===== src/rtl/tda_sched_pkg.sv =====
// Shared types and default widths for the TDA job scheduling blocks.
// Latency: n/a (declarations only).
// Backpressure: n/a.
package tda_sched_pkg;

  localparam int SCHED_ID_W    = 2;
  localparam int SCHED_SIMP_W  = 12;
  localparam int SCHED_PAIR_W  = 10;
  localparam int SCHED_TIMEOUT = 65535;

  typedef enum logic [2:0] {
    ST_IDLE,
    ST_START,
    ST_RELEASE,
    ST_WAIT,
    ST_RESP
  } sched_state_t;

  // Result returned to a requester: owner tag, pair count, watchdog abort flag.
  typedef struct packed {
    logic [SCHED_ID_W-1:0]   id;
    logic [SCHED_PAIR_W-1:0] num_pairs;
    logic                    timeout;
  } rsp_t;

endpackage


===== src/rtl/rr_arbiter.sv =====
// Round-robin pick: first set request bit at or after ptr, wrapping modulo NUM_REQ.
// Latency: purely combinational.
// Backpressure: none; the caller decides when to act on the pick.
module rr_arbiter #(
  parameter int NUM_REQ = 4,
  parameter int ID_W    = 2
) (
  input  logic [NUM_REQ-1:0] req,
  input  logic [ID_W-1:0]    ptr,
  output logic [ID_W-1:0]    pick,
  output logic               found
);

  // Scan NUM_REQ positions starting at ptr; the first hit wins.
  always_comb begin
    pick  = '0;
    found = 1'b0;
    for (int k = 0; k < NUM_REQ; k++) begin
      int idx;
      idx = int'(ptr) + k;
      if (idx > NUM_REQ - 1) idx = idx - NUM_REQ;
      if (!found && req[idx]) begin
        found = 1'b1;
        pick  = ID_W'(idx);
      end
    end
  end

endmodule


===== src/rtl/homology_job_scheduler.sv =====
// Shares one homology reduction engine between NUM_REQ requesters with round-robin grants and a watchdog.
// Latency: req_ready 1 cycle after req_valid, start pulse at +2, rsp_valid 1 cycle after completion/timeout.
// Backpressure: rsp_* held stable until rsp_ready; no new grant while a response is pending.
module homology_job_scheduler
  import tda_sched_pkg::*;
#(
  parameter int NUM_REQ = 4,
  parameter int ID_W    = SCHED_ID_W,
  parameter int SIMP_W  = SCHED_SIMP_W,
  parameter int PAIR_W  = SCHED_PAIR_W,
  parameter int TIMEOUT = SCHED_TIMEOUT
) (
  input  logic                    clk,
  input  logic                    rst,
  input  logic                    enable,
  input  logic [NUM_REQ-1:0]      req_valid,
  output logic [NUM_REQ-1:0]      req_ready,
  input  logic [NUM_REQ*SIMP_W-1:0] req_num_simplices,
  input  logic [NUM_REQ*2-1:0]    req_max_dim,
  output logic                    eng_enable,
  output logic                    eng_compute_start,
  output logic [SIMP_W-1:0]       eng_num_simplices,
  output logic [1:0]              eng_max_dimension,
  output logic [ID_W-1:0]         eng_sel,
  input  logic                    eng_complete,
  input  logic [PAIR_W-1:0]       eng_num_pairs,
  output logic                    rsp_valid,
  input  logic                    rsp_ready,
  output logic [ID_W-1:0]         rsp_id,
  output logic [PAIR_W-1:0]       rsp_num_pairs,
  output logic                    rsp_timeout,
  output logic                    busy
);

  // Watchdog only has to reach TIMEOUT-1, so this width can never wrap.
  localparam int WD_W = $clog2(TIMEOUT + 1);

  sched_state_t    state, state_nxt;
  logic [ID_W-1:0] ptr, ptr_nxt, pick;
  logic            found, grant, wd_expired;
  logic [WD_W-1:0] wd;
  rsp_t            rsp_q;

  rr_arbiter #(
    .NUM_REQ (NUM_REQ),
    .ID_W    (ID_W)
  ) u_arb (
    .req   (req_valid),
    .ptr   (ptr),
    .pick  (pick),
    .found (found)
  );

  // Arbitration is sampled only while idle; enable gates new grants only.
  assign grant      = (state == ST_IDLE) && enable && found;
  assign ptr_nxt    = (pick == ID_W'(NUM_REQ - 1)) ? '0 : pick + 1'b1;
  assign wd_expired = (wd == WD_W'(TIMEOUT - 1));

  assign eng_enable    = (state == ST_START) || (state == ST_RELEASE) || (state == ST_WAIT);
  assign busy          = (state != ST_IDLE);
  assign rsp_valid     = (state == ST_RESP);
  assign rsp_id        = rsp_q.id;
  assign rsp_num_pairs = rsp_q.num_pairs;
  assign rsp_timeout   = rsp_q.timeout;

  // State register; reset abandons any job in flight.
  always_ff @(posedge clk or posedge rst) begin
    if (rst) state <= ST_IDLE;
    else     state <= state_nxt;
  end

  // Next-state decode.
  always_comb begin
    state_nxt = state;
    case (state)
      ST_IDLE:    if (grant) state_nxt = ST_START;
      ST_START:   state_nxt = ST_RELEASE;
      ST_RELEASE: state_nxt = ST_WAIT;
      ST_WAIT:    if (eng_complete || wd_expired) state_nxt = ST_RESP;
      ST_RESP:    if (rsp_ready) state_nxt = ST_IDLE;
      default:    state_nxt = ST_IDLE;
    endcase
  end

  // Grant bookkeeping: one-cycle ready pulse, job latch, pointer advance, start pulse.
  always_ff @(posedge clk or posedge rst) begin
    if (rst) begin
      req_ready         <= '0;
      eng_compute_start <= 1'b0;
      eng_num_simplices <= '0;
      eng_max_dimension <= '0;
      eng_sel           <= '0;
      ptr               <= '0;
    end else begin
      req_ready         <= '0;
      eng_compute_start <= (state == ST_START);
      if (grant) begin
        req_ready         <= NUM_REQ'(1) << pick;
        eng_num_simplices <= req_num_simplices[pick*SIMP_W +: SIMP_W];
        eng_max_dimension <= req_max_dim[pick*2 +: 2];
        eng_sel           <= pick;
        ptr               <= ptr_nxt;
      end
    end
  end

  // Watchdog: cleared once the start pulse is released, counts while waiting.
  always_ff @(posedge clk or posedge rst) begin
    if (rst) begin
      wd <= '0;
    end else if (state == ST_RELEASE) begin
      wd <= '0;
    end else if ((state == ST_WAIT) && !eng_complete && !wd_expired) begin
      wd <= wd + 1'b1;
    end
  end

  // Response capture; completion takes priority over a simultaneous timeout.
  always_ff @(posedge clk or posedge rst) begin
    if (rst) begin
      rsp_q <= '0;
    end else if (state == ST_WAIT) begin
      if (eng_complete) begin
        rsp_q.id        <= eng_sel;
        rsp_q.num_pairs <= eng_num_pairs;
        rsp_q.timeout   <= 1'b0;
      end else if (wd_expired) begin
        rsp_q.id        <= eng_sel;
        rsp_q.num_pairs <= '0;
        rsp_q.timeout   <= 1'b1;
      end
    end
  end

endmodule


===== config.mk =====
export PLATFORM = asap7
export DESIGN_NAME = homology_job_scheduler
export DESIGN_NICKNAME = d
export VERILOG_FILES = /design/src/rtl/tda_sched_pkg.sv /design/src/rtl/rr_arbiter.sv /design/src/rtl/homology_job_scheduler.sv
export SDC_FILE = /design/constraint.sdc
export NUM_CORES = 1
export LEC_CHECK = 0
export ABC_AREA = 1
export BUFFER_PORTS_ARGS = -buffer_cell BUFx2_ASAP7_75t_R
export CORE_ASPECT_RATIO = 1.4
export CORE_UTILIZATION = 55
export CORNER = WC
export CTS_BUF_LIST = BUFx16f_ASAP7_75t_R
export CTS_CLUSTER_SIZE = 40
export DETAILED_ROUTE_END_ITERATION = 10
export GPL_TIMING_DRIVEN = 0
export HOLD_SLACK_MARGIN = 6.0
export MAX_ROUTING_LAYER = M5
export PLACE_DENSITY = 0.83
export RECOVER_POWER = 25
export SLEW_MARGIN = 5
export SYNTH_ARGS = -nofsm -noshare
export SYNTH_HDL_FRONTEND = slang
export SYNTH_SLANG_ARGS = --single-unit

===== constraint.sdc =====
# times in ps, capacitances in fF
create_clock -name clk -period 700 [get_ports clk]
set_input_delay 105 -clock clk [delete_from_list [all_inputs] [get_ports clk]]
set_output_delay 105 -clock clk [all_outputs]
set_load 5 [all_outputs]

==> results of run 1 <==
==> synthesized netlist by cell type <==
master / n
XNOR2x1: 1
XNOR2x2: 1
AOI211x1: 14
AO21x1: 18
OA21x2: 5
NAND3x1: 3
TIEHIx1: 1
AOI22x1: 3
OAI21x1: 41
NAND2x2: 1
DFFASRHQNx1: 55
BUFx3: 2
INVx3: 2
AO32x1: 1
BUFx2: 14
OR3x1: 4
AOI21x1: 21
NOR3x1: 1
AND4x1: 1
BUFx6f: 4
AND3x1: 8
NOR2x2: 1
AND5x1: 1
NAND2x1: 47
NOR2x1: 70
AO22x1: 3
INVx1: 87
OAI22x1: 10
AND2x2: 13
XOR2x2: 9
==> area by class of cell <==
type                            count  area [µm²]
Multi-Input combinational cell    277       29.52
Fill cell                         548       27.31
Sequential cell                    55       20.85
Timing Repair Buffer              112       8.165
Inverter                           89       3.951
Tap cell                           86       2.508
Tie cell                           55       2.406
Buffer                             20       1.779
Clock buffer                        5       1.604
Clock inverter                      3      0.3353
==> logic make-up after synthesis <==
| kind of cell | count (synthesis) | share of synthesized area, % |
|---|---|---|
| AO/OA/AOI/OAI | 116 | 25.24 |
| XOR/XNOR | 11 | 3.168 |
| buffers and inverters | 109 | 10.21 |
| flip-flops | 55 | 37.13 |
| other | 1 | 0.07790 |
| AND/OR/NAND/NOR | 150 | 24.18 |
==> registers in the layout (all words and copies together) (netlist names), 2 cells and up <==
register	count
rsp_num_pairs	10
eng_num_simplices	12
state	3
ptr	2
eng_max_dimension	2
rsp_id	2
eng_sel	2
req_ready	4
wd	16
==> layer usage <==
metal	up-vias	GRT usage (%)
M1	1674	-
M6	0	-
M5	0	4.073
M7	-	-
M3	234	21.76
M2	2189	19.55
M4	64	2.541
==> path summary, 6_finish.rpt <==
kind,cells past startpoint,startpoint,slack [ps],end
setup / recovery,10,ptr[0],105,ptr[1]
hold / removal,3,eng_num_pairs[1],73,rsp_num_pairs[1]
setup reg to reg,10,ptr[0],105,ptr[1]
hold reg to reg,1,rsp_num_pairs[4],84,rsp_num_pairs[4]
max in group asynchronous,3,rst,334,wd[11]
min in group asynchronous,2,rst,142,rsp_num_pairs[8]
==> critical path, cell delays in order (launching register included) <==
cell and delay, ps:
DFFASRHQNx1 101, BUFx6f 47, AND2x2 40, OAI21x1 38
NAND2x2 33, OAI21x1 66, OAI21x1 92, BUFx6f 62
NOR2x1 35, AOI22x1 29, OAI21x1 16
==> where the power goes <==
group | switching [W] | internal, W
Clock | 0.0000295 | 0.0000410
Sequential | 0.0000245 | 0.000113
Combinational | 0.000269 | 0.000149
Total | 0.000323 | 0.000303
==> per-stage QoR <==
| step | utilization, % | total power, W | cell area, µm² |
|---|---|---|---|
| after floorplan | - | 0.0004870 | 58.51 |
| after global placement | 70.21 | 0.0005508 | 69.11 |
| after detailed placement | 70.57 | 0.0005572 | 69.46 |
| after CTS | 72.54 | 0.0006281 | 71.40 |
| after global routing | 72.26 | 0.0006523 | 71.12 |
| final | 72.26 | 0.0006264 | 71.12 |
==> summary.md, run 1 <==
| Metric | Value |
|---|---|
| Final wirelength | `between 1000 and 1500 µm` |
| TritonRoute pass-1 iters | `4` |
| Leakage | `just under 700 nW` |
| Post_cts resized | `0` |
| Commonest non-fill, non-tap cell in the layout | `BUFx2` |
| Seq/Total Area, Yosys | `37.13%` |
| Netlist cell types | `30` |
| Crit path DAT | `621 ps` |
| Most frequent cells in the layout | `BUFx2 (126), INVx1 (87), NOR2x1 (70)` |
| Die ar. | `approximately 150 µm²` |
| M2 WL | `roughly 380 µm` |
| Nature of the critical path startpoint | `flop` |
| Layout area overhead | `26.67%` |
| Placed cells | `694` |
| Clock transition at path regs | `between 15 and 20 ps` |
| Syn avg cell area | `0.1270 µm²` |
| Slew @ Worst Pin | `~350 ps` |
| Initial drt markers | `93` |
| I/O pin count | `112` |
| Finish-stage setup viols | `0` |
| CP endpoint kind | `flop` |
| Post-CTS Setup Bufs | `0` |
| Peak VDD IR | `between 0.003 and 0.004 V` |
| Num rows | `43` |
| Yosys top cell by area | `DFFASRHQNx1` |
| Critical Path RT | `approximately 730 ps` |
| Highest routed layer | `M5` |
| Core area | `about 100 µm²` |
| Hold_ws | `73.04 ps` |
| Detail Route Antenna Nets | `0` |
| DP Worst Slack | `between 100 and 150 ps` |
| Slew margin rel. | `-8.150%` |
| Die Span Y | `about 14 µm` |
| Clock Skew | `~4.1 ps` |
| M4 WL post-DR | `between 80 and 90 µm` |
| Clock Latency Late Sink | `58 ps` |
| # port buffers | `111` |
| GPL Wtd Cong | `around 0.62` |
| DRC errors left | `0` |
| Final Critical Period | `around 600 ps` |
| Setup WS post-layout | `around 100 ps` |
| Initial cell density of the core | `roughly 57%` |
| Total GRT Usage | `around 13%` |
| Cells after Synth | `about 440` |
| YS warnings | `1` |
| Crit path kind | `reg2reg` |
| #FFs+latches synth | `between 50 and 60` |
| Vias post-DR | `between 4000 and 5000` |
| Setup TNS | `0 ps` |
| Via density | `5.927` |
| CTS tree | `built` |
| First-pass GRT wire length | `about 1900 µm` |
| Die Wd | `10.54 µm` |
| Critical path fanouts, max | `10` |
| Largest net degree at the start of global routing | `30` |
| DR WL/cell | `about 1.6 µm` |
| Fmax | `around 1.7 GHz` |
| Share of cells above drive strength 1 | `27.92%` |
| Hpwl dp | `between 900 and 1000 µm` |
| M3 routed WL | `609 µm` |
| H-tree depth | `2` |
| PwrDens | `approximately 8800 nW/µm²` |
| Failing checks | `slew limit` |
| Fin. Hold Viols | `0` |
| Max-Cap Viols | `0` |
| Clock Path Buffers | `2` |
| Post-CTS Hold Fix Bufs | `0` |
| Root Driver | `BUFx16f` |
| Congestion Overflow GR | `0` |
| Synth top area cells | `DFFASRHQNx1 (37%), NOR2x1 (11%), OAI21x1 (8.5%)` |
| Yosys top cell area share | `between 30% and 40%` |
| RSZ-0062 raised after global routing | `no` |
| Status | `finished with violations` |
| Final std cells w/o fill | `between 700 and 800` |
| Number of global-route vias before repair | `roughly 4300` |
| Sink Count | `55` |
| Final #Nets | `690` |
| Final Cycle Share | `85.04%` |
| Ant. Diodes | `0` |
| Fin. max-slew vios | `28` |
| Worst Hold Class | `in2reg` |
| Total CTS buffers | `5` |
| Mapped Area | `roughly 56 µm²` |
Note: power is estimated with default switching activity, not from simulation.
==> run 2, diff against run 1 <==
--- a/config.mk
+++ b/config.mk
@@ -5,10 +5,10 @@
 export SDC_FILE = /design/constraint.sdc
 export NUM_CORES = 1
 export LEC_CHECK = 0
-export ABC_AREA = 1
+export ABC_AREA = 0
 export BUFFER_PORTS_ARGS = -buffer_cell BUFx2_ASAP7_75t_R
 export CORE_ASPECT_RATIO = 1.4
-export CORE_UTILIZATION = 55
+export CORE_UTILIZATION = 48
 export CORNER = WC
 export CTS_BUF_LIST = BUFx16f_ASAP7_75t_R
 export CTS_CLUSTER_SIZE = 40
@@ -16,9 +16,11 @@
 export GPL_TIMING_DRIVEN = 0
 export HOLD_SLACK_MARGIN = 6.0
 export MAX_ROUTING_LAYER = M5
-export PLACE_DENSITY = 0.83
+export PLACE_DENSITY = 0.78
 export RECOVER_POWER = 25
 export SLEW_MARGIN = 5
 export SYNTH_ARGS = -nofsm -noshare
 export SYNTH_HDL_FRONTEND = slang
+export SYNTH_HIERARCHICAL = 1
+export SYNTH_MINIMUM_KEEP_SIZE = 0
 export SYNTH_SLANG_ARGS = --single-unit
==> constraint.sdc (replaced) <==
# times in ps, capacitances in fF
create_clock -name clk -period 530 [get_ports clk]
set_input_delay 79.5 -clock clk [delete_from_list [all_inputs] [get_ports clk]]
set_output_delay 79.5 -clock clk [all_outputs]
set_load 5 [all_outputs]
==> run 2 against run 1 <==
Sequential power increased by 9%. Critical endpoint is now eng_num_simplices[7]. Global-route usage decreased by 1.4 points. The flow now finishes without violations. Largest cell class unchanged. Via count fell by 7.4%. Synthesized area fell by 14%.
==> summary.md, run 2 <==
| Metric | Value |
|---|---|
| Clock Skew | `roughly 4.2 ps` |
| Netlist cell types | `31` |
| DRC errors left | `0` |
| Num rows | `43` |
| Clock Latency Late Sink | `approximately 57 ps` |
| Final std cells w/o fill | `640` |
| Final #Nets | `628` |
| DR WL/cell | `roughly 1.6 µm` |
| Largest net degree at the start of global routing | `27` |
| Nature of the critical path startpoint | `flop` |
| Post-CTS Hold Fix Bufs | `0` |
| # port buffers | `between 100 and 150` |
| Die ar. | `~150 µm²` |
| First-pass GRT wire length | `1697 µm` |
| Leakage | `around 630 nW` |
| Commonest non-fill, non-tap cell in the layout | `BUFx2` |
| Register-to-Register Path Depth | `11` |
| Worst Hold Path EP | `state[2]` |
| H-tree depth | `2` |
| Most frequent cells in the layout | `BUFx2 (127), INVx1 (85), DFFASRHQNx1 (55), TIEHIx1 (55), NAND2x1 (35)` |
| Final wirelength | `1038 µm` |
| Largest register FFs | `16` |
| Syn avg cell area | `0.1275 µm²` |
| Final Critical Period | `between 500 and 600 ps` |
| Post-CTS Setup Bufs | `0` |
| Share of cells above drive strength 1 | `a little under two fifths` |
| Core area | `97.80 µm²` |
| FF-to-FF setup slack | `between 15 and 20 ps` |
| Worst r2r src | `ptr[0]` |
| Clock Path Buffers | `2` |
| Highest routed layer | `M5` |
| Fin. Hold Viols | `0` |
| Via density | `approximately 6.0` |
| Status | `finished, final reports clean` |
| Cells after Synth | `roughly 380` |
| I/O pin count | `112` |
| Hold_ws | `between 60 and 70 ps` |
| Top_reg_cell synth | `DFFASRHQNx1` |
| Sink Count | `55` |
| Number of global-route vias before repair | `3793` |
| Finish-stage setup viols | `0` |
| Largest register by flop count | `wd` |
| Yosys top cell area share | `43.16%` |
| Ys async rst share | `between 90% and 100%` |
| Total CTS buffers | `5` |
| Fin. max-slew vios | `0` |
| RSZ-0062 raised after global routing | `no` |
| Layout area overhead | `32.39%` |
| Hold depth | `3` |
| Initial drt markers | `between 60 and 70` |
| YS warnings | `33` |
| Crit path kind | `reg2reg` |
| Total GRT Usage | `between 10 and 15%` |
| Slew margin rel. | `45.41%` |
| Synth top area cells | `DFFASRHQNx1 (43%), INVx1 (8.0%), OA211x2 (7.5%)` |
| Critical Path RT | `roughly 550 ps` |
| Worst Hold Launch | `rsp_ready` |
| Most frequent cell after synthesis | `INVx1` |
| Final Cycle Share | `a little over nine tenths` |
| PwrDens | `between 8000 and 9000 nW/µm²` |
| Final core occ | `roughly 65%` |
| Max-Cap Viols | `0` |
| Crit path DAT | `around 540 ps` |
| Most frequent cells after synthesis | `INVx1 (88), DFFASRHQNx1 (55), NAND2x1 (35)` |
| Root Driver | `BUFx16f` |
| Seq/Total Area, Yosys | `approximately 43%` |
| CP endpoint kind | `flop` |
| Die Wd | `around 10 µm` |
| Critical path fanouts, max | `10` |
| M3 routed WL | `between 500 and 600 µm` |
| Vias post-DR | `between 3000 and 4000` |
| Detail Route Antenna Nets | `0` |
| Hpwl dp | `around 850 µm` |
| Post_cts resized | `10` |
| Congestion Overflow GR | `0` |
| Placed cells | `632` |
| TritonRoute pass-1 iters | `4` |
| Ant. Diodes | `0` |
| GPL Wtd Cong | `0.6088` |
| Mapped Area | `48.30 µm²` |
| M2 WL | `approximately 350 µm` |
| #FFs+latches synth | `55` |
| Clock transition at path regs | `18 ps` |
| Peak VDD IR | `roughly 0.0026 V` |
| CTS tree | `built` |
| Die Span Y | `13.87 µm` |
| M4 WL post-DR | `about 130 µm` |
| Yosys top cell by area | `DFFASRHQNx1` |
| Initial cell density of the core | `between 40% and 50%` |
| Fmax | `1.950 GHz` |
| Worst Hold Class | `in2reg` |
| FF-to-FF End | `eng_num_simplices[7]` |
| Slew @ Worst Pin | `about 170 ps` |
## run 2: changes by cell type after synthesis, moves of 7 or more
cell      change
BUFx3         +7
OAI21x1      -20
OAI22x1      -10
AOI21x1      -19
AO32x1       +11
OA21x2        +7
NAND2x1      -12
OR3x1        +23
OA211x2      +31
AO21x1        -8
AOI211x1     -13
NOR2x1       -62
XOR2x2        -7
## run 2: worst max-delay path, cell delays in order, from the launching register on
cell,delay (ps)
DFFASRHQNx1,92
INVx2,27
INVx2,19
OR3x1,44
OA211x2,58
AOI21x1,23
BUFx4f,43
BUFx12f,36
NAND2x1,14
OA211x2,51
OR3x1,53
OAI21x1,15
## run 2: how the worst max path moves through the flow
stage	to	slack, ps	startpoint	depth (start not counted)
detailed placement	eng_num_simplices[7]	-33	ptr[0]	11
global placement	eng_max_dimension[1]	-26	ptr[0]	11
CTS	eng_num_simplices[7]	5	ptr[0]	11
global route	eng_num_simplices[1]	2	ptr[0]	11
floorplan	eng_num_simplices[7]	4	ptr[0]	11
finish	eng_num_simplices[7]	17	ptr[0]	11
## run 2: routing by layer
metal  GRT usage (%)  up-vias
M1                 -     1538
M5             2.997        0
M3             18.27      226
M6                 -        0
M2             17.50     2046
M4             4.523       44
M7                 -        -
## run 2: cell families (layout without fill, tap and decap cells)
group / count (synthesis) / after routing / synth area share, %
xor+xnor: 3 / 3 / 0.9961
buf+inv: 118 / 239 / 12.89
simple gates: 107 / 107 / 20.43
compound gates: 95 / 95 / 22.43
other cells: 1 / 55 / 0.09055
flops: 55 / 55 / 43.16
## run 2: area by class of cell
type                       instances  area, µm²
buffer                            29      2.814
clock buffer                       5      1.604
clock inverter                     3     0.2333
fill                             561      33.85
inverter                          89      3.951
multi-input combinational        205      21.18
sequential                        55      20.85
tap                               86      2.508
tie                               55      2.406
timing repair buffer             113      8.398
## run 2: per-stage QoR
| step | power, W | setup WS, ps | setup TNS (ps) | area [µm²] |
|---|---|---|---|---|
| 2_1_floorplan | 0.0003725 | 4.048 | 0 | 50.67 |
| 3_3_place_gp | 0.0004332 | -26.34 | -309.4 | 61.27 |
| 3_5_place_dp | 0.0004368 | -32.61 | -398.0 | 61.85 |
| 4_1_cts | 0.0005297 | 4.979 | 0 | 63.90 |
| 5_1_grt | 0.0005508 | 1.741 | 0 | 63.95 |
| 6_report | 0.0005310 | 17.15 | 0 | 63.95 |
## run 2: power by group
part	leakage [nW]	switching (W)	total (W)	internal (W)
clock	38.9	0.0000357	0.0000886	0.0000529
sequential	119	0.0000203	0.000150	0.000129
combinational	470	0.000165	0.000293	0.000128
total	628	0.000220	0.000531	0.000310
==> run 3, diff against run 2 <==
--- a/config.mk
+++ b/config.mk
@@ -13,7 +13,7 @@
 export CTS_BUF_LIST = BUFx16f_ASAP7_75t_R
 export CTS_CLUSTER_SIZE = 40
 export DETAILED_ROUTE_END_ITERATION = 10
-export GPL_TIMING_DRIVEN = 0
+export GPL_TIMING_DRIVEN = 1
 export HOLD_SLACK_MARGIN = 6.0
 export MAX_ROUTING_LAYER = M5
 export PLACE_DENSITY = 0.78
==> run 3 against run 2 <==
Sequential power hardly changed. Register-to-register slack hardly changed. Clock-buffer cell count is the same. Via count down 1.2%. Sequential share of layout area increased by 0.69 points. Wire length down 0.96%. Global-route usage increased by 0.14 points. Highest routed layer unchanged. Clock skew fell by 0.47 ps. Critical path depth is 1 lower.
==> summary.md, run 3 (same netlist as run 2, synthesis figures left out) <==
| Metric | Value |
|---|---|
| Post-CTS Setup Bufs | `0` |
| Peak VDD IR | `~0.0028 V` |
| Post_cts resized | `0` |
| Final std cells w/o fill | `around 630` |
| Fin. Hold Viols | `0` |
| Hold depth | `2` |
| GRT M2 Usage | `~18%` |
| Clock Latency Late Sink | `about 58 ps` |
| GPL Wtd Cong | `0.6180` |
| Final wirelength | `approximately 1000 µm` |
| Ant. Diodes | `0` |
| H-tree depth | `2` |
| Largest register FFs | `16` |
| Filler cells | `535` |
| Final Critical Period | `slightly above 500 ps` |
| Layout area overhead | `29.64%` |
| Share of cells above drive strength 1 | `roughly 36%` |
| Detail Route Antenna Nets | `0` |
| Core area | `slightly below 100 µm²` |
| Fmax | `around 2.0 GHz` |
| Total power | `0.0005128 W` |
| Sink Count | `55` |
| Clock Skew | `roughly 3.8 ps` |
| Congestion Overflow GR | `0` |
| RSZ-0062 raised after global routing | `no` |
| Busiest grt layer | `M3` |
| Commonest non-fill, non-tap cell in the layout | `BUFx2` |
| Register-to-Register Path Depth | `10` |
| PwrDens | `8189 nW/µm²` |
| Fin. max-slew vios | `0` |
| Grt M3 use | `between 10% and 20%` |
| Placed cells | `617` |
| # port buffers | `around 110` |
| Initial drt markers | `94` |
| M4 global-route usage | `~4.4%` |
| First-pass GRT wire length | `1716 µm` |
| Setup TNS | `0 ps` |
| CTS tree | `built` |
| Nature of the critical path startpoint | `flop` |
| Leakage | `approximately 600 nW` |
| Slew margin rel. | `between 20% and 30%` |
| Setup WS post-layout | `between 15 and 20 ps` |
| Final #Nets | `613` |
| Max-Cap Viols | `0` |
| Largest register by flop count | `wd` |
| Most frequent cells in the layout | `BUFx2 (124), INVx1 (87), DFFASRHQNx1 (55), TIEHIx1 (55), NAND2x1 (35)` |
| Largest net degree at the start of global routing | `38` |
| Worst Hold Path EP | `rsp_num_pairs[1]` |
| CP endpoint kind | `flop` |
| Critical path fanouts, max | `12` |
| Clock transition at path regs | `19 ps` |
| I/O pin count | `approximately 110` |
| Num rows | `43` |
| DRC errors left | `0` |
| Post-CTS Hold Fix Bufs | `0` |
| Total CTS buffers | `5` |
| Final Cycle Share | `96.71%` |
| Crit path kind | `reg2reg` |
| Number of global-route vias before repair | `between 3000 and 4000` |
| Finish-stage setup viols | `0` |
| Clock Path Buffers | `2` |
| Die Span Y | `roughly 14 µm` |
| Worst Hold Class | `in2reg` |
| Final core occ | `about 64%` |
| Root Driver | `BUFx16f` |
| Slew @ Worst Pin | `roughly 240 ps` |
| Die ar. | `145.3 µm²` |
| Critical Path RT | `549 ps` |
| Via density | `~6` |
| Worst Hold Launch | `eng_num_pairs[1]` |
| Die Wd | `approximately 10 µm` |
| Crit path DAT | `532 ps` |
| Total GRT Usage | `a little under an eighth` |
| Initial cell density of the core | `49.39%` |
| Status | `finished, final reports clean` |
| Hpwl dp | `~830 µm` |
| DR WL/cell | `approximately 1.6 µm` |
| Vias post-DR | `3808` |
| TritonRoute pass-1 iters | `4` |
| Worst r2r src | `ptr[0]` |
| FF-to-FF End | `eng_num_simplices[9]` |
| DP Worst Slack | `approximately 16 ps` |
| FF-to-FF setup slack | `17 ps` |
==> run 3: worst max path at each step <==
stage,from,end,slack (ps),depth (start not counted)
final,ptr[0],eng_num_simplices[9],17,10
after global routing,ptr[0],eng_num_simplices[9],3,10
after CTS,ptr[0],eng_num_simplices[9],12,10
after detailed placement,ptr[0],eng_num_simplices[6],16,10
after global placement,ptr[0],eng_num_simplices[6],25,10
after floorplan,ptr[0],eng_num_simplices[7],4,11
==> run 3: per-stage QoR <==
step,area [µm²],hold WS (ps)
6_report,62.62,56.39
5_1_grt,62.62,55.76
4_1_cts,62.64,49.80
3_5_place_dp,60.30,82.21
3_3_place_gp,60.30,82.19
2_1_floorplan,50.67,79.04
==> run 3: where the power goes <==
| part | switching [W] | internal (W) | total [W] |
|---|---|---|---|
| combinational | 0.000159 | 0.000111 | 0.000270 |
| sequential | 0.0000209 | 0.000129 | 0.000150 |
| clock | 0.0000382 | 0.0000540 | 0.0000923 |
==> run 3: layer usage <==
| layer | routed length, µm | up-vias | share of wire (%) |
|---|---|---|---|
| M1 | - | 1508 | - |
| M2 | 339 | 2018 | 33 |
| M3 | 526 | 229 | 51 |
| M4 | 122 | 53 | 12 |
| M5 | 39 | 0 | 3.8 |
| M6 | 0 | 0 | 0 |
| M7 | 0 | - | 0 |
==> run 3: layout make-up <==
class                      count  area (µm²)  area share, %
inverter                      89       3.922          6.263
clock inverter                 3      0.7290          1.164
tie                           55       2.406          3.842
timing repair buffer         127       9.419          15.04
sequential                    55       20.85          33.29
tap                           86       2.508          4.005
clock buffer                   5       1.604          2.561
multi-input combinational    205       21.18          33.83
==> run 3: worst max-delay path: stages, from the launching register on <==
cell and delay [ps]:
DFFASRHQNx1 91, INVx2 26, INVx2 18, OR3x1 45
OA211x2 59, AOI21x1 40, BUFx3 57, NAND2x1 18
OA211x2 53, OR3x1 50, OAI21x1 15
